This design was run with modified .lib files in place of the original ASAP7 PDK's. Gate delays, capacitances and power were changed (see the excerpt below), so these are not the results of the original ASAP7. The PDK's .lef, .gds and wire RC files are unchanged.

--- src/rtl/vm_pkg.sv ---
// Shared definitions for the vending transaction controller.
//   - vm_state_e : controller state encoding, also driven onto present_state
//   - cash codes : cash_in encodings from the coin acceptor
//   - item codes : sel_item / disp_item encodings
//   - coin_units : maps a cash code to its value in 5tk units
package vm_pkg;

   typedef enum logic [1:0] {
      StIdle     = 2'b00,
      StCollect  = 2'b01,
      StDispense = 2'b10,
      StChange   = 2'b11
   } vm_state_e;

   localparam logic [1:0] CashNone = 2'b00;
   localparam logic [1:0] Cash5    = 2'b01;
   localparam logic [1:0] Cash10   = 2'b10;
   localparam logic [1:0] Cash20   = 2'b11;

   localparam logic ItemA = 1'b0;
   localparam logic ItemB = 1'b1;

   // Coin value in 5tk units: 5tk -> 1, 10tk -> 2, 20tk -> 4.
   function automatic logic [2:0] coin_units(input logic [1:0] cash);
      logic [2:0] units;
      case (cash)
         Cash5:   units = 3'd1;
         Cash10:  units = 3'd2;
         Cash20:  units = 3'd4;
         default: units = 3'd0;
      endcase
      return units;
   endfunction

endpackage

--- src/rtl/vm_change_unit.sv ---
// Credit register for the vending controller.
// Holds the current credit, applies coin additions, purchase subtraction and the
// one-unit decrement used while paying out change. Also decides whether an incoming
// coin fits under MAX_CREDIT and raises a registered reject pulse when it does not.
// Ports:
//   clock, reset  : rising-edge clock, synchronous active-high reset
//   coin_allow    : controller is in a state that can take coins
//   coin_units    : value of the coin presented this cycle (0 = none)
//   sub_en        : subtract sub_units (purchase)
//   sub_units     : price of the item being bought
//   dec_en        : subtract one unit (one change coin emitted)
//   coin_ok       : combinational, coin this cycle is credited
//   coin_reject   : registered pulse, coin of the previous cycle was not credited
//   credit        : registered credit in 5tk units
module vm_change_unit #(
   parameter int unsigned CREDIT_W   = 4,
   parameter int unsigned MAX_CREDIT = 12
) (
   input  logic                clock,
   input  logic                reset,
   input  logic                coin_allow,
   input  logic [2:0]          coin_units,
   input  logic                sub_en,
   input  logic [CREDIT_W-1:0] sub_units,
   input  logic                dec_en,
   output logic                coin_ok,
   output logic                coin_reject,
   output logic [CREDIT_W-1:0] credit
);

   logic [CREDIT_W-1:0] credit_q, credit_d;
   logic                reject_q, reject_d;
   logic [CREDIT_W:0]   coin_sum;

   always_comb begin
      // One extra bit so the overflow check itself can never wrap.
      coin_sum = {1'b0, credit_q} + (CREDIT_W + 1)'(coin_units);
      coin_ok  = coin_allow && (coin_units != 3'd0) &&
                 (coin_sum <= (CREDIT_W + 1)'(MAX_CREDIT));
      reject_d = (coin_units != 3'd0) && !coin_ok;
      credit_d = credit_q
               + (coin_ok ? CREDIT_W'(coin_units) : '0)
               - (sub_en  ? sub_units : '0)
               - CREDIT_W'(dec_en);
   end

   always_ff @(posedge clock) begin
      if (reset) begin
         credit_q <= '0;
         reject_q <= 1'b0;
      end else begin
         credit_q <= credit_d;
         reject_q <= reject_d;
      end
   end

   assign credit      = credit_q;
   assign coin_reject = reject_q;

endmodule

--- src/rtl/vm_txn_ctrl.sv ---
// Transaction controller for the two-product vending datapath.
// Collects coin credit, grants a purchase when credit covers the price, runs one
// dispense handshake and then returns remaining credit as 5tk coin pulses.
// Optional feature: define VM_TIMEOUT_EN to refund automatically after TIMEOUT_CYC
// idle cycles in COLLECT; without it COLLECT waits indefinitely.
// Ports:
//   clock, reset  : rising-edge clock, synchronous active-high reset
//   cash_in       : coin code, one coin per cycle
//   sel_valid     : one-cycle purchase request, sel_item picks A (0) or B (1)
//   cancel        : one-cycle refund request
//   disp_req      : dispense request, held until the cycle after disp_ack
//   disp_item     : item being dispensed
//   disp_ack      : dispenser done, only looked at while disp_req=1
//   coin_out      : one 5tk change coin per cycle asserted
//   coin_reject   : pulse, coin of the previous cycle was not credited
//   credit        : current credit in 5tk units
//   present_state : 00 IDLE, 01 COLLECT, 10 DISPENSE, 11 CHANGE
module vm_txn_ctrl
   import vm_pkg::*;
#(
   parameter int unsigned CREDIT_W    = 4,
   parameter int unsigned MAX_CREDIT  = 12,
   parameter int unsigned PRICE_A     = 2,
   parameter int unsigned PRICE_B     = 3
`ifdef VM_TIMEOUT_EN
   ,
   parameter int unsigned TIMEOUT_CYC = 255
`endif
) (
   input  logic                clock,
   input  logic                reset,
   input  logic [1:0]          cash_in,
   input  logic                sel_valid,
   input  logic                sel_item,
   input  logic                cancel,
   output logic                disp_req,
   output logic                disp_item,
   input  logic                disp_ack,
   output logic                coin_out,
   output logic                coin_reject,
   output logic [CREDIT_W-1:0] credit,
   output logic [1:0]          present_state
);

   vm_state_e           state_q, state_d;
   logic                item_q, item_d;
   logic                coin_ok;
   logic                coin_allow;
   logic                sub_en;
   logic                dec_en;
   logic                timeout_hit;
   logic [CREDIT_W-1:0] price;

   assign coin_allow = (state_q == StIdle) || (state_q == StCollect);
   assign price      = (sel_item == ItemB) ? CREDIT_W'(PRICE_B) : CREDIT_W'(PRICE_A);

   vm_change_unit #(
      .CREDIT_W   (CREDIT_W),
      .MAX_CREDIT (MAX_CREDIT)
   ) u_change (
      .clock       (clock),
      .reset       (reset),
      .coin_allow  (coin_allow),
      .coin_units  (coin_units(cash_in)),
      .sub_en      (sub_en),
      .sub_units   (price),
      .dec_en      (dec_en),
      .coin_ok     (coin_ok),
      .coin_reject (coin_reject),
      .credit      (credit)
   );

   always_comb begin
      state_d = state_q;
      item_d  = item_q;
      sub_en  = 1'b0;
      dec_en  = 1'b0;
      unique case (state_q)
         StIdle: begin
            if (coin_ok) state_d = StCollect;
         end
         StCollect: begin
            // A purchase that can be paid for beats a simultaneous cancel.
            if (sel_valid && (credit >= price)) begin
               state_d = StDispense;
               item_d  = sel_item;
               sub_en  = 1'b1;
            end else if (cancel || timeout_hit) begin
               state_d = StChange;
            end
         end
         StDispense: begin
            if (disp_ack) state_d = (credit != '0) ? StChange : StIdle;
         end
         StChange: begin
            dec_en = (credit != '0);
            // Leave on the cycle that emits the last coin.
            if (credit <= CREDIT_W'(1)) state_d = StIdle;
         end
         default: state_d = StIdle;
      endcase
   end

`ifdef VM_TIMEOUT_EN
   localparam int unsigned TmoW = $clog2(TIMEOUT_CYC + 1);

   logic [TmoW-1:0] tmo_q, tmo_d;
   logic            activity;

   assign activity    = coin_ok || sel_valid || cancel;
   assign timeout_hit = (state_q == StCollect) && !activity &&
                        (tmo_q == TmoW'(TIMEOUT_CYC - 1));

   // Counts idle COLLECT cycles; zero on entry, on any activity and outside COLLECT.
   always_comb begin
      tmo_d = '0;
      if ((state_q == StCollect) && (state_d == StCollect) && !activity) tmo_d = tmo_q + 1'b1;
   end

   always_ff @(posedge clock) begin
      if (reset) tmo_q <= '0;
      else       tmo_q <= tmo_d;
   end
`else
   assign timeout_hit = 1'b0;
`endif

   always_ff @(posedge clock) begin
      if (reset) begin
         state_q <= StIdle;
         item_q  <= ItemA;
      end else begin
         state_q <= state_d;
         item_q  <= item_d;
      end
   end

   assign present_state = state_q;
   assign disp_req      = (state_q == StDispense);
   assign disp_item     = item_q;
   assign coin_out      = (state_q == StChange) && (credit != '0);

endmodule

--- config.mk ---
export PLATFORM = asap7
export DESIGN_NAME = vm_txn_ctrl
export DESIGN_NICKNAME = d
export VERILOG_FILES = /design/src/rtl/vm_pkg.sv /design/src/rtl/vm_change_unit.sv /design/src/rtl/vm_txn_ctrl.sv
export SDC_FILE = /design/constraint.sdc
export NUM_CORES = 1
export LEC_CHECK = 0
export BUFFER_PORTS_ARGS = -buffer_cell BUFx3_ASAP7_75t_R
export CAP_MARGIN = 40
export CORE_ASPECT_RATIO = 1.2
export CORE_MARGIN = 2.5
export CORE_UTILIZATION = 45
export CORNER = WC
export CTS_CLUSTER_DIAMETER = 5
export DETAILED_ROUTE_END_ITERATION = 10
export GPL_TIMING_DRIVEN = 0
export PLACE_DENSITY = 0.68
export SYNTH_ARGS = -nofsm -noshare
export SYNTH_HDL_FRONTEND = slang
export SYNTH_SLANG_ARGS = --single-unit
export WC_NLDM_LIB_FILES = /design/modified/asap7sc7p5t_AO_RVT_SS_nldm_211120.lib /design/modified/asap7sc7p5t_INVBUF_RVT_SS_nldm_220122.lib /design/modified/asap7sc7p5t_OA_RVT_SS_nldm_211120.lib /design/modified/asap7sc7p5t_SIMPLE_RVT_SS_nldm_211120.lib /design/modified/asap7sc7p5t_SEQ_RVT_SS_nldm_220123.lib
--- constraint.sdc ---
# times in ps, capacitances in fF
create_clock -name clock -period 510 [get_ports clock]
set_input_delay 51 -clock clock [delete_from_list [all_inputs] [get_ports clock]]
set_output_delay 51 -clock clock [all_outputs]
set_load 0.5 [all_outputs]
--- asap7_excerpts/config.mk ---
# Some lines of asap7/config.mk
# The design's config.mk overrides what is set with ?=.
export DONT_USE_CELLS          = *x1p*_ASAP7* *xp*_ASAP7*
export DONT_USE_CELLS          += SDF* ICG*
export IO_PLACER_H             ?= M4
export IO_PLACER_V             ?= M5
export MIN_ROUTING_LAYER       ?= M2
export MIN_CLK_ROUTING_LAYER   ?= M4
export MAX_ROUTING_LAYER       ?= M7
--- asap7_excerpts/tech.lef ---
# Some lines of asap7/lef/asap7_tech_1x_201209.lef
LAYER M2
  TYPE ROUTING ;
  DIRECTION HORIZONTAL ;
  WIDTH 0.018 ;
  PITCH 0.045 0.036 ;
END M2
LAYER M3
  TYPE ROUTING ;
  DIRECTION VERTICAL ;
  PITCH 0.036 ;
  WIDTH 0.018 ;
END M3
LAYER M4
  TYPE ROUTING ;
  DIRECTION HORIZONTAL ;
  PITCH 0.048 ;
  WIDTH 0.024 ;
END M4
LAYER M5
  TYPE ROUTING ;
  DIRECTION VERTICAL ;
  PITCH 0.048 ;
  WIDTH 0.024 ;
END M5
LAYER M6
  TYPE ROUTING ;
  DIRECTION HORIZONTAL ;
  PITCH 0.064 ;
  WIDTH 0.032 ;
END M6
LAYER M7
  TYPE ROUTING ;
  DIRECTION VERTICAL ;
  PITCH 0.064 ;
  WIDTH 0.032 ;
  TYPE ROUTING ;
  DIRECTION VERTICAL ;
END M7
# Some lines of asap7/lef/asap7sc7p5t_28_R_1x_220121a.lef
SITE asap7sc7p5t
  CLASS CORE ;
  SIZE 0.054 BY 0.270 ;
END asap7sc7p5t
--- asap7_excerpts/setRC.tcl ---
# Some lines of asap7/setRC.tcl
# Resistance in kohm and capacitance in fF, per um of wire. Final timing uses extracted values instead.
set_layer_rc -layer M2 -resistance 4.62311E-02 -capacitance 1.84542E-01
set_layer_rc -layer M3 -resistance 3.63251E-02 -capacitance 1.53955E-01
set_layer_rc -layer M4 -resistance 2.03083E-02 -capacitance 1.89434E-01
set_layer_rc -layer M5 -resistance 1.93005E-02 -capacitance 1.71593E-01
set_layer_rc -layer M6 -resistance 1.18619E-02 -capacitance 1.76146E-01
set_layer_rc -layer M7 -resistance 1.25311E-02 -capacitance 1.47030E-01
set_wire_rc -signal -resistance 3.23151E-02 -capacitance 1.73323E-01
set_wire_rc -clock -resistance 5.13971E-02 -capacitance 1.44549E-01
--- asap7_excerpts/modified/cells.lib ---
/* modified .lib: these are not the original PDK's values */
/* An excerpt, not the whole library; the values are the modified ones that the flow read. Cells:
   for some kinds of gate, the type with the most instances after synthesis (run 1). Some cells of
   the worst setup path after synthesis (run 1) are included. Some of that path's arcs have their
   delay table, with only the index points near the path's slews and loads. Of an arc's conditions,
   only those that set its delay on the path are kept. Further tables are examples, with their first
   few index points only. All files have the units and conditions of the first. Other cells,
   attributes and tables are omitted. */
/* /design/modified/asap7sc7p5t_AO_RVT_SS_nldm_211120.lib (modified) */
library (asap7sc7p5t_AO_RVT_SS_nldm_211120) {
  delay_model : table_lookup;
  capacitive_load_unit (1,ff);
  leakage_power_unit : "1pW";
  time_unit : "1ps";
  voltage_unit : "1V";
  input_threshold_pct_fall : 50;
  input_threshold_pct_rise : 50;
  nom_voltage : 0.63;
  output_threshold_pct_fall : 50;
  output_threshold_pct_rise : 50;
  slew_lower_threshold_pct_fall : 10;
  slew_lower_threshold_pct_rise : 10;
  slew_upper_threshold_pct_fall : 90;
  slew_upper_threshold_pct_rise : 90;
  lu_table_template (delay_template_7x7_x1) {
    variable_1 : input_net_transition;
    variable_2 : total_output_net_capacitance;
  }
  cell (AO21x1_ASAP7_75t_R) {
    area : 0.08748;
    leakage_power () {
      value : 1005.21;
    }
    pin (Y) {
      direction : output;
      function : "(A1 * A2) + (B)";
      max_capacitance : 46.08;
      timing () {
        related_pin : "A1";
        timing_sense : positive_unate;
        timing_type : combinational;
        cell_rise (delay_template_7x7_x1) {
          index_1 ("5, 10");
          index_2 ("0.72, 1.44");
          values ( \
            "15.6995, 19.0402", \
            "16.5028, 19.8456" \
          );
        }
      }
    }
    pin (A1) {
      direction : input;
      capacitance : 0.432185;
    }
    pin (A2) {
      direction : input;
      capacitance : 0.443732;
    }
    pin (B) {
      direction : input;
      capacitance : 0.444478;
    }
  }
}
/* /design/modified/asap7sc7p5t_INVBUF_RVT_SS_nldm_220122.lib (modified) */
library (asap7sc7p5t_INVBUF_RVT_SS_nldm_211120) {
  lu_table_template (delay_template_7x7_x1) {
    variable_1 : input_net_transition;
    variable_2 : total_output_net_capacitance;
  }
  power_lut_template (power_template_7x7_x1) {
    variable_1 : input_transition_time;
    variable_2 : total_output_net_capacitance;
  }
  cell (BUFx2_ASAP7_75t_R) {
    area : 0.0729;
    leakage_power () {
      value : 1357.85;
    }
    pin (Y) {
      direction : output;
      function : "A";
      max_capacitance : 92.16;
      timing () {
        related_pin : "A";
        timing_sense : positive_unate;
        timing_type : combinational;
        cell_rise (delay_template_7x7_x1) {
          index_1 ("5, 10, 20");
          index_2 ("1.44, 2.88");
          values ( \
            "16.1087, 19.6052", \
            "17.3608, 20.8729", \
            "19.732, 23.2125" \
          );
        }
      }
    }
    pin (A) {
      direction : input;
      capacitance : 0.440655;
    }
  }
  cell (INVx1_ASAP7_75t_R) {
    area : 0.04374;
    leakage_power () {
      value : 664.729;
    }
    pin (Y) {
      direction : output;
      function : "!A";
      max_capacitance : 46.08;
      timing () {
        related_pin : "A";
        timing_sense : negative_unate;
        timing_type : combinational;
        cell_rise (delay_template_7x7_x1) {
          index_1 ("5, 10, 20");
          index_2 ("0.72, 1.44");
          values ( \
            "5.86226, 8.62775", \
            "6.90625, 9.69081", \
            "8.9739, 11.817" \
          );
        }
      }
      internal_power () {
        related_pin : "A";
        rise_power (power_template_7x7_x1) {
          index_1 ("5, 10");
          index_2 ("0.72, 1.44");
          values ( \
            "0.0690324, 0.0700981", \
            "0.0670591, 0.0685781" \
          );
        }
      }
    }
    pin (A) {
      direction : input;
      capacitance : 0.549828;
    }
  }
}
/* /design/modified/asap7sc7p5t_OA_RVT_SS_nldm_211120.lib (modified) */
library (asap7sc7p5t_OA_RVT_SS_nldm_211120) {
  lu_table_template (delay_template_7x7_x1) {
    variable_1 : input_net_transition;
    variable_2 : total_output_net_capacitance;
  }
  cell (OA211x2_ASAP7_75t_R) {
    area : 0.11664;
    leakage_power () {
      value : 1010.12;
    }
    pin (Y) {
      direction : output;
      function : "(A1 * B * C) + (A2 * B * C)";
      max_capacitance : 92.16;
    }
    pin (A1) {
      direction : input;
      capacitance : 0.438942;
    }
    pin (A2) {
      direction : input;
      capacitance : 0.466961;
    }
    pin (B) {
      direction : input;
      capacitance : 0.353994;
    }
    pin (C) {
      direction : input;
      capacitance : 0.363901;
    }
  }
  cell (OAI21x1_ASAP7_75t_R) {
    area : 0.11664;
    pin (Y) {
      direction : output;
      function : "(!A1 * !A2) + (!B)";
      max_capacitance : 46.08;
      timing () {
        related_pin : "A1";
        timing_sense : negative_unate;
        timing_type : combinational;
        cell_rise (delay_template_7x7_x1) {
          index_1 ("10, 20, 40");
          index_2 ("0.72, 1.44, 2.88");
          values ( \
            "18.01, 23.0828, 33.1926", \
            "21.3078, 26.3934, 36.5216", \
            "27.132, 33.1682, 43.1873" \
          );
        }
      }
    }
    pin (A1) {
      direction : input;
      capacitance : 0.997393;
    }
    pin (A2) {
      direction : input;
      capacitance : 0.848136;
    }
    pin (B) {
      direction : input;
      capacitance : 1.13253;
    }
  }
}
/* /design/modified/asap7sc7p5t_SIMPLE_RVT_SS_nldm_211120.lib (modified) */
library (asap7sc7p5t_SIMPLE_RVT_SS_nldm_211120) {
  lu_table_template (delay_template_7x7_x1) {
    variable_1 : input_net_transition;
    variable_2 : total_output_net_capacitance;
  }
  power_lut_template (power_template_7x7_x1) {
    variable_1 : input_transition_time;
    variable_2 : total_output_net_capacitance;
  }
  cell (AND2x2_ASAP7_75t_R) {
    area : 0.08748;
    leakage_power () {
      value : 1490.58;
    }
    pin (Y) {
      direction : output;
      function : "(A * B)";
      max_capacitance : 92.16;
      timing () {
        related_pin : "B";
        timing_sense : positive_unate;
        timing_type : combinational;
        cell_fall (delay_template_7x7_x1) {
          index_1 ("10, 20, 40");
          index_2 ("1.44, 2.88");
          values ( \
            "19.2854, 22.2954", \
            "21.5735, 24.582", \
            "26.1823, 29.1357" \
          );
        }
      }
      internal_power () {
        related_pin : "B";
        rise_power (power_template_7x7_x1) {
          index_1 ("5, 10, 20");
          index_2 ("1.44, 2.88, 5.76");
          values ( \
            "0.138848, 0.144898, 0.150271", \
            "0.13715, 0.142799, 0.148319", \
            "0.133599, 0.138831, 0.144043" \
          );
        }
      }
    }
    pin (A) {
      direction : input;
      capacitance : 0.478821;
    }
    pin (B) {
      direction : input;
      capacitance : 0.524715;
    }
  }
  cell (FAx1_ASAP7_75t_R) {
    area : 0.20412;
    leakage_power () {
      value : 1552;
    }
    pin (CON) {
      direction : output;
      function : "(!A * !B) + (!A * !CI) + (!B * !CI)";
      max_capacitance : 46.08;
      timing () {
        related_pin : "CI";
        timing_sense : negative_unate;
        timing_type : combinational;
        when : "(!A * B)";
        cell_rise (delay_template_7x7_x1) {
          index_1 ("5, 10");
          index_2 ("2.88, 5.76");
          values ( \
            "53.0974, 88.0688", \
            "54.5202, 89.6192" \
          );
        }
      }
    }
    pin (SN) {
      direction : output;
      function : "(A * B * !CI) + (A * !B * CI) + (!A * B * CI) + (!A * !B * !CI)";
      max_capacitance : 46.08;
    }
    pin (A) {
      direction : input;
      capacitance : 1.27788;
    }
    pin (B) {
      direction : input;
      capacitance : 1.39823;
    }
    pin (CI) {
      direction : input;
      capacitance : 1.06104;
    }
  }
  cell (NAND2x1_ASAP7_75t_R) {
    area : 0.08748;
    leakage_power () {
      value : 734.328;
    }
    pin (Y) {
      direction : output;
      function : "(!A) + (!B)";
      max_capacitance : 46.08;
      timing () {
        related_pin : "A";
        timing_sense : negative_unate;
        timing_type : combinational;
        cell_rise (delay_template_7x7_x1) {
          index_1 ("5, 10, 20");
          index_2 ("0.72, 1.44");
          values ( \
            "9.20868, 12.1286", \
            "10.2202, 13.1652", \
            "12.3965, 15.3237" \
          );
        }
      }
    }
    pin (A) {
      direction : input;
      capacitance : 0.91565;
    }
    pin (B) {
      direction : input;
      capacitance : 0.9152;
    }
  }
  cell (NOR2x1_ASAP7_75t_R) {
    area : 0.08748;
    leakage_power () {
      value : 757.417;
    }
    pin (Y) {
      direction : output;
      function : "(!A * !B)";
      max_capacitance : 46.08;
      timing () {
        related_pin : "B";
        timing_sense : negative_unate;
        timing_type : combinational;
        cell_fall (delay_template_7x7_x1) {
          index_1 ("80, 160");
          index_2 ("0.72, 1.44, 2.88");
          values ( \
            "19.2468, 24.3023, 31.9986", \
            "26.5227, 33.4185, 44.2641" \
          );
        }
      }
    }
    pin (A) {
      direction : input;
      capacitance : 1.04363;
    }
    pin (B) {
      direction : input;
      capacitance : 1.06078;
    }
  }
  cell (OR2x2_ASAP7_75t_R) {
    area : 0.08748;
    leakage_power () {
      value : 1518.64;
    }
    pin (Y) {
      direction : output;
      function : "(A) + (B)";
      max_capacitance : 92.16;
    }
    pin (A) {
      direction : input;
      capacitance : 0.430461;
    }
    pin (B) {
      direction : input;
      capacitance : 0.443007;
    }
  }
  cell (OR4x1_ASAP7_75t_R) {
    area : 0.10206;
    pin (Y) {
      direction : output;
      function : "(A) + (B) + (C) + (D)";
      max_capacitance : 46.08;
      timing () {
        related_pin : "B";
        timing_sense : positive_unate;
        timing_type : combinational;
        cell_rise (delay_template_7x7_x1) {
          index_1 ("10, 20");
          index_2 ("0.72, 1.44");
          values ( \
            "13.8139, 16.912", \
            "16.0412, 19.1325" \
          );
        }
      }
    }
    pin (A) {
      direction : input;
      capacitance : 0.504129;
    }
    pin (B) {
      direction : input;
      capacitance : 0.463991;
    }
    pin (C) {
      direction : input;
      capacitance : 0.460326;
    }
    pin (D) {
      direction : input;
      capacitance : 0.477701;
    }
  }
  cell (XNOR2x2_ASAP7_75t_R) {
    area : 0.16038;
    leakage_power () {
      value : 2394.37;
    }
    pin (Y) {
      direction : output;
      function : "(A * B) + (!A * !B)";
      max_capacitance : 92.16;
      timing () {
        related_pin : "A";
        timing_sense : positive_unate;
        timing_type : combinational;
        when : "B";
        cell_rise (delay_template_7x7_x1) {
          index_1 ("5, 10");
          index_2 ("1.44, 2.88");
          values ( \
            "33.1927, 39.3184", \
            "34.5702, 40.6981" \
          );
        }
      }
    }
    pin (A) {
      direction : input;
      capacitance : 0.667621;
    }
    pin (B) {
      direction : input;
      capacitance : 0.635505;
    }
  }
}
/* /design/modified/asap7sc7p5t_SEQ_RVT_SS_nldm_220123.lib (modified) */
library (asap7sc7p5t_SEQ_RVT_SS_nldm_220123) {
  lu_table_template (delay_template_7x7) {
    variable_1 : input_net_transition;
    variable_2 : total_output_net_capacitance;
  }
  power_lut_template (passive_power_template_7x1) {
    variable_1 : input_transition_time;
  }
  cell (DFFHQNx1_ASAP7_75t_R) {
    area : 0.2916;
    leakage_power () {
      value : 2801.93;
    }
    pin (QN) {
      direction : output;
      function : "IQN";
      max_capacitance : 46.08;
      timing () {
        related_pin : "CLK";
        timing_sense : non_unate;
        timing_type : rising_edge;
        cell_fall (delay_template_7x7) {
          index_1 ("5, 10");
          index_2 ("1.44, 2.88, 5.76, 11.52");
          values ( \
            "64.8913, 75.8767, 91.87, 118.077", \
            "66.4105, 77.4069, 93.4046, 119.608" \
          );
        }
      }
    }
    pin (CLK) {
      direction : input;
      capacitance : 0.500235;
      internal_power () {
        when : "(!D * !QN)";
        fall_power (passive_power_template_7x1) {
          index_1 ("5, 10, 20");
          values ( \
            "0.383607, 0.381819, 0.378337" \
          );
        }
      }
    }
    pin (D) {
      direction : input;
      capacitance : 0.587693;
    }
    ff (IQN,IQNN) {
      clocked_on : "CLK";
      next_state : "!D";
    }
  }
}
The following results are with the modified .lib, not the original.
======== Word-level counts from Yosys, hierarchy flattened ========
Index checks and enable logic that the tools add are counted.
word-level totals
  bits in registers ....................... 8
  input port bits ......................... 8
operators by class
  reduce and logical (&&, ||, !) cells .... 12
  mux-type cells .......................... 14
  $lt $le $gt $ge ......................... 3
  equality and inequality tests ........... 10
  add/sub/neg operators ................... 4
operators with widths
  operator                                                                  count
  2-bit 2-to-1 mux                                                          7
  3-bit case mux with 3 select lines                                        1
  2-bit == test (second input constant)                                     4
  2-bit case mux with 4 select lines                                        1
  4-bit by 3-bit adder with 5-bit output                                    1
  5-bit by 4-bit <= comparator with 1-bit output (second input constant)    1
  1-bit logical AND                                                         5
  4-bit adder                                                               1
  2-bit by 1-bit == test with 1-bit output (second input constant)          2
  4-bit by 2-bit >= comparator with 1-bit output                            1
  4-bit by 1-bit <= comparator with 1-bit output (second input constant)    1
  1-bit 2-to-1 mux                                                          4
  2-bit inequality test (second input constant)                             2
  4-bit AND reduction                                                       1
  4-bit nonzero test                                                        1
  4-bit by 1-bit subtractor with 4-bit output                               1
  4-bit subtractor                                                          1
  3-bit 2-to-1 mux                                                          1
  3-bit by 2-bit inequality test with 1-bit output (second input constant)  1
  3-bit nonzero test                                                        1
  2-bit zero test                                                           1
  2-bit by 1-bit inequality test with 1-bit output (second input constant)  1
  2-bit AND reduction                                                       1
  1-bit zero test                                                           1
  1-bit logical OR                                                          1

======== Longest topological paths before layout ========
Gate-level depths: netlist (run 1).
  word-level depth ........................ 9
  gate-level depth with buffers ........... 12

======== Modules after synthesis ========
A second synthesis (run 1) with hierarchy kept.
unflattened totals
  cells, all modules ...................... 137
  area total of the unflattened synthesis .. 15.863 um^2
modules (own cells, without submodules)
  module          area an instance (um^2)  instances  cells each  seq. area each (um^2)
  vm_change_unit  10.964                   1          90          1.458
  vm_txn_ctrl     4.899                    1          47          0.875

======== Worst setup path before layout (run 1) ========
Ideal clock, no wire load.
  path kind ............................... reg2reg
  start ................................... reg u_change.credit_q[3], in the netlist u_change.credit[3]
  end ..................................... reg u_change.credit_q[3], in the netlist u_change.credit[3]
  data arrival time ....................... 448.5 ps
  path slack .............................. 38.7 ps
  data required time ...................... 487.2 ps
  stages on the path, launching flop included .. 11
  path through ............................ DFFHQNx1 -> OA211x2 -> OR4x1 -> AND2x2 -> OR2x2 -> FAx1 -> NOR2x1 -> OAI21x1 -> AND4x1 -> OA21x2 -> OR4x1
on the way
  longest elaborated chain between the ends .. 7
  elaborated cells on any way between the ends .. 14
  classes of those cells .................. 4 x add/sub; 2 x order compare; 5 x mux; 3 x reduce/logical
RTL lines
  item                                                                                                             RTL line                                    RTL
  start: declaration                                                                                               vm_change_unit.sv:31                        logic [CREDIT_W-1:0] credit_q, credit_d;
  start signal: assignment                                                                                         vm_change_unit.sv:52                        credit_q <= credit_d;
  4-bit by 3-bit adder with 5-bit output / 4-bit by 2-bit >= comparator with 1-bit output (equally long branches)  vm_change_unit.sv:37, vm_txn_ctrl.sv:84
  5-bit by 4-bit <= comparator with 1-bit output / 1-bit logical AND (equally long branches)                       vm_change_unit.sv:39, vm_txn_ctrl.sv:84
  1-bit logical AND / 1-bit 2-to-1 mux (equally long branches)                                                     vm_change_unit.sv:38, vm_txn_ctrl.sv:84
  3-bit 2-to-1 mux / 1-bit 2-to-1 mux (equally long branches)                                                      vm_change_unit.sv:42, vm_txn_ctrl.sv:78
  4-bit adder / 2-bit 2-to-1 mux (equally long branches)                                                           vm_change_unit.sv:42, vm_change_unit.sv:43
  4-bit subtractor                                                                                                 vm_change_unit.sv:43                        - (sub_en ? sub_units : '0)
  4-bit by 1-bit subtractor with 4-bit output *                                                                    vm_change_unit.sv:44                        - CREDIT_W'(dec_en);
Mark *: on every way between the ends. The rest lies on a longest branch, timed or not.
A chain may end at the register's enable or synchronous reset.

======== Final worst setup path (run 1) ========
Same ends and word-level chain as after synthesis.

======== The excerpt's cells in the synthesized netlist (run 1) ========
instances and area
  cell                           count  area of all instances (um^2)
  INVx1                          17     0.744
  DFFHQNx1                       8      2.333
  AND2x2                         8      0.700
  AO21x1                         8      0.700
  OR2x2                          7      0.612
  OA211x2                        6      0.700
  NOR2x1                         6      0.525
  NAND2x1                        5      0.437
  BUFx2                          5      0.364
  FAx1                           2      0.408
  OAI21x1                        2      0.233
  OR4x1                          2      0.204
  XNOR2x2                        1      0.160
  types not in the excerpt (15)  34     4.316
  all cells                      111    12.437

======== Slew, load and delay along the worst setup path after synthesis (run 1) ========
Ideal clock, no wire load.
launch
  path kind ............................... reg2reg
  launch clock arrival .................... 0.0 ps
arcs
  cell      pins       transitions   input slew (ps)  output load (fF)  cell delay (ps)
  DFFHQNx1  CLK -> QN  rise -> fall  0.0              3.01              75.0
  OA211x2   C -> Y     fall -> fall  47.1             0.48              72.2
  OR4x1     D -> Y     fall -> fall  21.4             2.72              47.4
  AND2x2    B -> Y     fall -> fall  26.8             1.86              24.0
  OR2x2     A -> Y     fall -> fall  11.2             1.06              22.6
  FAx1      CI -> CON  fall -> rise  9.9              3.87              66.5
  NOR2x1    B -> Y     rise -> fall  131.8            0.99              26.3
  OAI21x1   A1 -> Y    fall -> rise  27.0             2.01              32.7
  AND4x1    B -> Y     rise -> rise  46.3             1.04              34.3
  OA21x2    B -> Y     rise -> rise  17.8             0.46              33.5
  OR4x1     B -> Y     rise -> rise  13.7             0.59              14.1
end of the path
  data arrival time ....................... 448.5 ps
  data required time ...................... 487.2 ps
  path slack .............................. 38.7 ps

The following results are with the modified .lib, not the original.
==> results of run 1 <==
Yosys cell counts:
master    instances
AND2x2            8
AND3x1            5
AND4x1            3
AO211x2           1
AO21x1            8
AO221x1           1
AO31x2            1
AO32x1            1
AOI21x1           5
AOI22x1           1
BUFx2             5
BUFx4f            1
BUFx6f            2
DFFHQNx1          8
FAx1              2
INVx1            17
NAND2x1           5
NAND3x1           2
NOR2x1            6
OA211x2           6
OA21x2            6
OA31x2            2
OAI21x1           2
OR2x2             7
OR3x1             2
OR4x1             2
XNOR2x2           1
XOR2x2            1
metal layers:
metal / track usage / wire [um] / vias up
M7: 0 / 0 / -
M6: 0 / 0 / 0
M5: 0.0146 / 12 / 0
M4: 0.0132 / 20 / 7
M3: 0.0653 / 134 / 42
M2: 0.0619 / 109 / 540
M1: - / - / 414
worst max-delay path: cells and delay by family (launching register included):
family,cells,cell delay [ps]
AOI/OAI and AO/OA,3,140
buffers and inverters,1,28
DFF,1,85
and+or+nand+nor,6,161
adders and majority gates,1,30
cell families after synthesis:
kind of cell,after synthesis,synth area share
buffers and inverters,25,0.122
AO/OA/AOI/OAI,34,0.333
adder cells (fa/ha/maj),2,0.0328
AND/OR/NAND/NOR,40,0.299
XOR/XNOR,2,0.0258
flip-flops,8,0.188
through the flow:
stage	setup slack (ps)	util
2_1_floorplan	38.7	-
3_3_place_gp	14.8	0.581
3_5_place_dp	8.70	0.581
4_1_cts	12.9	0.590
5_1_grt	40.1	0.600
6_report	50.7	0.600
power groups by stage:
stage	sequential (mW)	combinational, mW	clock [mW]
CTS	0.0219	0.0710	0.00872
global route	0.0222	0.0765	0.00937
finish	0.0219	0.0722	0.00850
global placement	0.0222	0.0701	0
detailed placement	0.0222	0.0707	0
floorplan	0.0217	0.0590	0
final timing paths:
check | startpoint | endpoint | slack [ps] | depth (start not counted)
min | reset | u_change.credit[1] | 38 | 2
max reg2reg | u_change.credit[3] | u_change.credit[3] | 51 | 11
max | u_change.credit[3] | u_change.credit[3] | 51 | 11
min reg2reg | present_state[0] | present_state[0] | 91 | 2
layout make-up:
type / instances / share of cell area
Buffer: 8 / 0.0502
Clock buffer: 3 / 0.0142
Inverter: 17 / 0.0483
Multi-Input combinational cell: 78 / 0.558
Sequential cell: 8 / 0.152
Tap cell: 40 / 0.0758
Timing Repair Buffer: 18 / 0.102
registers in the layout, indices dropped and copies added (netlist names):
name                  count
present_state             2
disp_item                 1
u_change.coin_reject      1
u_change.credit           4
==> flow_summary.yaml, run 1 <==
power:
  clkPwrFrac: 0.083
  power.switching_mw: 0.0453
  pwr-share-seq: 0.214
  p_int_mw: 0.0572
  switching_share: 0.441
  power.density_mw_per_mm2: 6670
  p_leak_nw: 141
  power.total_mw: 0.103
  max-vdd-ir-drop_uv: 3050
  combPwrFrac: 0.703
cells_and_area:
  layoutNonFillerInstCount: 172
  antenna_cells: 0
  most-common-layout-cells: "BUFx3, INVx1"
  drive_above_1_share: 0.470
  final_area_um2: 15.4
  nNetsFinal: 144
  final_common_cell: "BUFx3"
  layout.area.seq_um2: 2.33
  fill_cells: 177
  syn_to_final_growth_pct: 23.8
  multi_input_area_um2: 8.59
detailed_routing:
  ant_nets: 0
  drtIter0Drc: 24
  wl_um: 276
  drc: 0
  via_per_inst: 5.83
  post_drt_wl_per_cell_um: 1.60
  dr_total_vias: 1003
  firstDrtPassIters: 4
setup_path:
  worst_path_max_delay_cell: "DFFHQNx1"
  crit_type: "reg -> reg"
  path_max_fanout: 6
  cp_cell_sequence: "OA211x2 -> OR4x1 -> AND2x2 -> OR2x2 -> FAx1 -> BUFx3 -> NOR2x1 -> OAI21x1 -> AND4x1 -> OA21x2 -> OR4x1"
  required_ps: 531
  cp-end-kind: "flop"
  cp_common_cell: "OR4x1"
  cp-start-kind: "flop"
  critPathArrivalTime_ps: 481
  max_stage_delay_ps: 85
clock_tree:
  clock_path_buffers: 2
  cts_buffers: 3
  cts_hold_buf: 0
  cts_tree: "built"
  cts_resized: 0
  cts_setup_buffers: 0
  cts_root_buf: "BUFx2"
  clk_latency_ps: 36
  clkSlewWorstSetupHoldPaths_ps: 16
  cts.sinks: 8
  cts-htree-levels: 1
timing:
  max_slew_margin: 0.787
  tightestPinTransition_ps: 68.2
  finalCritPeriodShare: 0.900
  report.final.slew_viol_count: 0
  rsz0062_at_grt: "false"
  max_freq_mhz: 2180
  finalSetupViolCount: 0
  clock_skew_ps: 2.72
  hold_violations: 0
  hold_slack_ps: 38.4
  setup_tns_ps: 0
  fin_crit_ps: 459
placement:
  dp.final_hpwl_um: 229
  globalplace.congestion: 0.453
  port_buffers: 15
  place_inst: 166
  post_dp_cell_area_um2: 14.9
synth:
  ys_seq_area_frac: 0.188
  postSynthAreaPerCell_um2: 0.112
  ys_ff_latch: 8
  synth_top_area_cell: "DFFHQNx1"
  synth_top_area_share: 0.188
  synth_warnings: 1
  synth_cell_types: 28
  syn-num-nets: 121
  synth_area_leaders: "DFFHQNx1, INVx1, AND2x2"
  syn_area_um2: 12.4
  syn_inst: 111
grt:
  grt_first_pass_wirelength_um: 436
  grt.total_usage: 0.0319
  grt_overflow: 0
  grt_pass1_vias: 935
  grt_max_degree: 11
floorplan:
  fp-row-count: 20
  core_area_um2: 25.7
  die_h_um: 10.8
  die_w_um: 9.80
  pin_count: 18
  design.die.area_um2: 105
  initial_utilization: 0.485
job:
  cap_viol_max_count: 0
status:
  status: "finished, final reports clean"
worst_hold_path:
  hold_path_class: "in -> reg"
Power figures use the tool's default switching activity.
==> run 2: changes to the inputs <==
--- a/config.mk
+++ b/config.mk
@@ -9,12 +9,11 @@
 export CAP_MARGIN = 40
 export CORE_ASPECT_RATIO = 1.2
 export CORE_MARGIN = 2.5
-export CORE_UTILIZATION = 45
+export CORE_UTILIZATION = 30
 export CORNER = WC
 export CTS_CLUSTER_DIAMETER = 5
 export DETAILED_ROUTE_END_ITERATION = 10
 export GPL_TIMING_DRIVEN = 0
-export PLACE_DENSITY = 0.68
 export SYNTH_ARGS = -nofsm -noshare
 export SYNTH_HDL_FRONTEND = slang
 export SYNTH_SLANG_ARGS = --single-unit
The following results are with the modified .lib, not the original.
==> run 2 against run 1 <==
  * Global-route usage fell by 0.49 points
  * Sequential cell count stayed put
  * Power rose by 0.56%
  * Register-to-register slack better by 4 ps
  * Sequential share of layout area decreased by 0.28 points
  * First-iteration DRC count shrank 29%
  * Clock power grew 2.7%
  * Clock skew is 0.34 ps lower
  * Fmax grew 0.99%
  * Critical path type unchanged
  * Critical endpoint is now u_change.credit[2]
  * Largest power group unchanged
  * Highest routed layer unchanged
==> flow_summary.yaml, run 2 (same netlist as run 1, synthesis figures left out) <==
status:
  status: "finished, final reports clean"
clock_tree:
  cts.sinks: 8
  cts_root_buf: "BUFx2"
  clkSlewWorstSetupHoldPaths_ps: 17
  clock_path_buffers: 2
  clk_latency_ps: 36
  cts_tree: "built"
  cts_buffers: 3
  cts-htree-levels: 1
timing:
  rsz0062_at_grt: "false"
  finalCritPeriodShare: 0.892
  fin_crit_ps: 455
  tightestPinTransition_ps: 66.3
  clock_skew_ps: 2.38
  layout_setup_ws_ps: 55.2
  max_freq_mhz: 2200
  report.final.slew_viol_count: 0
  max_slew_margin: 0.793
  finalSetupViolCount: 0
  hold_violations: 0
  setup_tns_ps: 0
grt:
  grt_max_degree: 11
  grt_overflow: 0
  grt.total_usage: 0.0270
  grt_pass1_vias: 968
  grt_first_pass_wirelength_um: 452
cells_and_area:
  top_register: "u_change.credit"
  antenna_cells: 0
  final_common_cell: "BUFx3"
  largest_reg_flops: 4
  most-common-layout-cells: "BUFx3, INVx1"
  fill_cells: 227
  syn_to_final_growth_pct: 26.1
  nNetsFinal: 144
  layout.area.seq_um2: 2.33
  multi_input_area_um2: 8.59
  drive_above_1_share: 0.470
floorplan:
  design.die.area_um2: 131
  pin_count: 18
  die_w_um: 10.9
  core_area_um2: 39.4
  initial_utilization: 0.316
  die_h_um: 12.1
  fp-row-count: 25
power:
  p_leak_nw: 141
  power.density_mw_per_mm2: 6580
  max-vdd-ir-drop_uv: 2240
detailed_routing:
  m4_length_um: 24
  firstDrtPassIters: 4
  ant_nets: 0
  via_per_inst: 5.67
  routed-wl-m3_um: 136
  drtIter0Drc: 17
  dr_total_vias: 1032
  drc: 0
  wl_um: 287
  post_drt_wl_per_cell_um: 1.58
  topRoutingLayerUsed: "M5"
  wl_m2_um: 107
setup_path:
  required_ps: 532
  worst_path_max_delay_cell: "DFFHQNx1"
  critPathArrivalTime_ps: 477
  cp-start-kind: "flop"
  cp_common_cell: "FAx1"
  cp-end-kind: "flop"
  path_max_fanout: 6
  max_stage_delay_ps: 84
  crit_type: "reg -> reg"
  cp_cell_sequence: "OA211x2 -> OR4x1 -> AND2x2 -> OR2x2 -> FAx1 -> INVx1 -> FAx1 -> XNOR2x2 -> NOR2x1"
worst_hold_path:
  hold_path_class: "in -> reg"
job:
  cap_viol_max_count: 0
placement:
  port_buffers: 15
  dp.final_hpwl_um: 237
  dp_slack_ps: 7.74
  globalplace.congestion: 0.463
-- run 2: cell counts in the layout (fill, tap and decap cells not counted) --
No cell type changed its count.
-- run 2: cell type report --
| type | count | area share |
|---|---|---|
| inverters | 17 | 0.0474 |
| flip-flops and latches | 8 | 0.149 |
| repair buffers | 18 | 0.100 |
| well taps | 50 | 0.0929 |
| clock buffers | 3 | 0.0139 |
| plain buffers | 8 | 0.0493 |
| multi-input cells | 78 | 0.547 |
-- run 2: stage by stage --
step / utilization / area [um^2] / hold slack (ps) / cells / power, mW
6_report: 0.399 / 15.7 / 37.4 / 182 / 0.103
5_1_grt: 0.399 / 15.7 / 38.1 / 182 / 0.109
4_1_cts: 0.392 / 15.4 / 37.2 / 179 / 0.102
3_5_place_dp: 0.386 / 15.2 / 77.4 / 176 / 0.0935
3_3_place_gp: 0.386 / 15.2 / 77.1 / 176 / 0.0927
2_1_floorplan: - / 12.4 / 69.6 / 111 / 0.0807
-- run 2: routing by layer --
metal	up-vias	global-route usage
M1	414	-
M2	555	0.0509
M3	50	0.0523
M4	13	0.0111
M5	0	0.0177
M6	0	0
M7	-	0
-- run 2: path summary, 6_finish.rpt --
| kind | start | end | slack, ps | cells after the start |
|---|---|---|---|---|
| max | u_change.credit[3] | u_change.credit[2] | 55 | 9 |
| min | reset | u_change.credit[1] | 37 | 2 |
| max reg2reg | u_change.credit[3] | u_change.credit[2] | 55 | 9 |
| min reg2reg | present_state[0] | present_state[0] | 90 | 2 |
-- run 2: critical path, delay by kind of cell, from the launching register on --
| kind | cells | cell delay (ps) |
|---|---|---|
| AND/OR/NAND/NOR | 4 | 109 |
| adder cells (fa/ha/maj) | 2 | 85 |
| flip-flops | 1 | 84 |
| AO/OA/AOI/OAI | 1 | 76 |
| XOR/XNOR | 1 | 65 |
| buffers and inverters | 1 | 20 |
-- run 2: timing repair --
action | CTS | global route
setup buffers | 0 | 3
endpoints found under the setup margin | 0 | 3
hold buffers | 0 | 0
gates resized for setup | 0 | 0
-- run 2: power breakdown --
part           switching [mW]  total, mW  internal (mW)
Sequential            0.00274     0.0219         0.0191
Combinational          0.0378     0.0726         0.0347
Clock                 0.00533    0.00873        0.00341
Total                  0.0459      0.103         0.0572
==> run 3: changes to the inputs <==
--- a/config.mk
+++ b/config.mk
@@ -5,6 +5,7 @@
 export SDC_FILE = /design/constraint.sdc
 export NUM_CORES = 1
 export LEC_CHECK = 0
+export ABC_AREA = 1
 export BUFFER_PORTS_ARGS = -buffer_cell BUFx3_ASAP7_75t_R
 export CAP_MARGIN = 40
 export CORE_ASPECT_RATIO = 1.2
@@ -17,4 +18,5 @@
 export SYNTH_ARGS = -nofsm -noshare
 export SYNTH_HDL_FRONTEND = slang
 export SYNTH_SLANG_ARGS = --single-unit
+export TNS_END_PERCENT = 50
 export WC_NLDM_LIB_FILES = /design/modified/asap7sc7p5t_AO_RVT_SS_nldm_211120.lib /design/modified/asap7sc7p5t_INVBUF_RVT_SS_nldm_220122.lib /design/modified/asap7sc7p5t_OA_RVT_SS_nldm_211120.lib /design/modified/asap7sc7p5t_SIMPLE_RVT_SS_nldm_211120.lib /design/modified/asap7sc7p5t_SEQ_RVT_SS_nldm_220123.lib
The following results are with the modified .lib, not the original.
==> run 3 against run 2 <==
  * Cell area down 0.74%
  * Non-clock buffer count is 6 lower
  * Hold slack got worse by 16 ps
  * Fmax decreased by 6.5%
  * Clock-buffer cell count is the same
  * Sequential cell count stayed put
  * Critical path type unchanged
  * Utilization fell by 0.30 points
  * Synthesized area is 0.23% lower
  * Setup slack got worse by 32 ps
==> flow_summary.yaml, run 3 <==
detailed_routing:
  post_drt_wl_per_cell_um: 1.26
  wl_um: 235
  drtIter0Drc: 8
  drc: 0
  via_per_inst: 4.84
  dr_total_vias: 900
  ant_nets: 0
  firstDrtPassIters: 2
clock_tree:
  cts_tree: "built"
  cts_setup_buffers: 0
  cts_buffers: 3
  cts_hold_buf: 0
  clock_path_buffers: 2
  cts.sinks: 8
  cts_resized: 0
  cts-htree-levels: 1
  cts_root_buf: "BUFx2"
  clkSlewWorstSetupHoldPaths_ps: 17
  clk_latency_ps: 35
timing:
  max_slew_margin: 0.593
  finalSetupViolCount: 0
  fin_crit_ps: 486
  hold_slack_ps: 21.7
  clock_skew_ps: 1.87
  rsz0062_at_grt: "false"
  max_freq_mhz: 2060
  finalCritPeriodShare: 0.954
  layout_setup_ws_ps: 23.6
  setup_tns_ps: 0
  report.final.slew_viol_count: 0
  tightestPinTransition_ps: 130
  hold_violations: 0
cells_and_area:
  fill_cells: 223
  post-route-util: 0.396
  final_common_cell: "INVx1"
  top_register: "u_change.credit"
  largest_reg_flops: 4
  syn_to_final_growth_pct: 25.5
  drive_above_1_share: 0.294
  antenna_cells: 0
  most-common-layout-cells: "INVx1, BUFx3, NAND2x1"
  nNetsFinal: 148
setup_path:
  required_ps: 531
  critPathArrivalTime_ps: 508
  r2r-start: "u_change.credit[3]"
  reg2reg_depth: 14
  path_max_fanout: 5
  cp_cell_sequence: "NAND2x1 -> INVx1 -> NAND2x1 -> AND2x2 -> NAND3x2 -> INVx2 -> AOI21x1 -> INVx3 -> OA21x2 -> INVx1 -> FAx1 -> INVx1 -> FAx1 -> NOR2x1"
  critPathBufInv: 5
  rrSetupSlack_ps: 24
  r2r_end: "u_change.credit[1]"
  cp-end-kind: "flop"
  worst_path_max_delay_cell: "FAx1"
  path_delay_family: "adder cells"
  cp-start-kind: "flop"
  cp_common_cell: "INVx1"
  crit_type: "reg -> reg"
  max_stage_delay_ps: 109
power:
  max-vdd-ir-drop_uv: 3590
  p_leak_nw: 129
  power.total_mw: 0.120
  power.density_mw_per_mm2: 7700
grt:
  grt_pass1_vias: 922
  grt.total_usage: 0.0234
  grt_overflow: 0
  grt_max_degree: 8
  grt_first_pass_wirelength_um: 402
synth:
  syn_inst: 116
  synth_most_common_cell: "INVx1"
  synth_common_cells: "INVx1, NAND2x1, AOI21x1"
  synth_warnings: 1
  postSynthAreaPerCell_um2: 0.107
  ys_ff_latch: 8
  synth_cell_types: 26
  synth_top_area_share: 0.188
  synth_area_leaders: "DFFHQNx1, NAND2x1, AOI21x1"
  syn_area_um2: 12.4
  syn-num-nets: 126
  synth_top_area_cell: "DFFHQNx1"
  synthArstFlopShare: 0
  ys_seq_area_frac: 0.188
  ys.flop_type: "DFFHQNx1"
worst_hold_path:
  hold_path_class: "in -> reg"
  hold_end: "present_state[1]"
  min_from: "reset"
  min_path_cells: 2
job:
  cap_viol_max_count: 0
floorplan:
  die_w_um: 10.9
  pin_count: 18
  fp-row-count: 25
  die_h_um: 12.0
  design.die.area_um2: 131
  initial_utilization: 0.315
  core_area_um2: 39.4
placement:
  dp_slack_ps: 14.1
  port_buffers: 17
  dp.final_hpwl_um: 213
  globalplace.congestion: 0.459
status:
  status: "finished, final reports clean"
==> run 3: cell types whose count changed after synthesis, sizes merged, moves of 5 or more <==
| cell | delta |
|---|---|
| BUF | -5 |
| OR2 | -7 |
| NAND2 | +14 |
| AOI21 | +8 |
| AO21 | -5 |
| INV | +16 |
| OA211 | -6 |
==> run 3: layer usage <==
metal | global-route usage | wire (um) | up-vias
M7 | 0 | 0 | -
M1 | - | - | 391
M5 | 0.00671 | 7 | 0
M6 | 0 | 0 | 0
M2 | 0.0471 | 96 | 469
M4 | 0.0144 | 17 | 10
M3 | 0.0455 | 113 | 30
==> run 3: cell type report <==
class,count,area [um^2],area share
multi-input combinational,72,8.06,0.518
inverter,33,1.57,0.101
tap,50,1.46,0.0936
sequential,8,2.33,0.150
timing repair buffer,17,1.49,0.0955
buffer,3,0.437,0.0281
clock buffer,3,0.219,0.0140
==> run 3: where the power goes <==
group / total [mW] / switching [mW] / internal [mW]
logic: 0.0853 / 0.0535 / 0.0317
clock network: 0.00872 / 0.00531 / 0.00341
registers: 0.0259 / 0.00478 / 0.0211
total: 0.120 / 0.0635 / 0.0562
==> run 3: how the worst max path moves through the flow <==
stage | start | to | slack [ps] | depth (start not counted)
after floorplan | u_change.credit[3] | u_change.credit[1] | 51 | 14
after global placement | u_change.credit[3] | u_change.credit[1] | 21 | 14
after detailed placement | u_change.credit[3] | u_change.credit[1] | 14 | 14
after CTS | u_change.credit[3] | u_change.credit[1] | 17 | 14
after global routing | u_change.credit[3] | u_change.credit[1] | 2 | 14
final | u_change.credit[3] | u_change.credit[1] | 24 | 14
==> run 3: cell families (layout without fill, tap and decap cells) <==
| kind of cell | count (synthesis) | count (layout) | synth area share |
|---|---|---|---|
| simple gates | 45 | 45 | 0.365 |
| buf+inv | 36 | 56 | 0.162 |
| compound gates | 25 | 25 | 0.251 |
| fa+ha+maj | 2 | 2 | 0.0329 |
| flops | 8 | 8 | 0.188 |
==> run 3: metrics by stage <==
step | std cells | instance area (um^2)
final | 186 | 15.6
after floorplan | 116 | 12.4
after CTS | 186 | 15.6
after detailed placement | 183 | 15.4
after global routing | 186 | 15.6
after global placement | 183 | 15.4
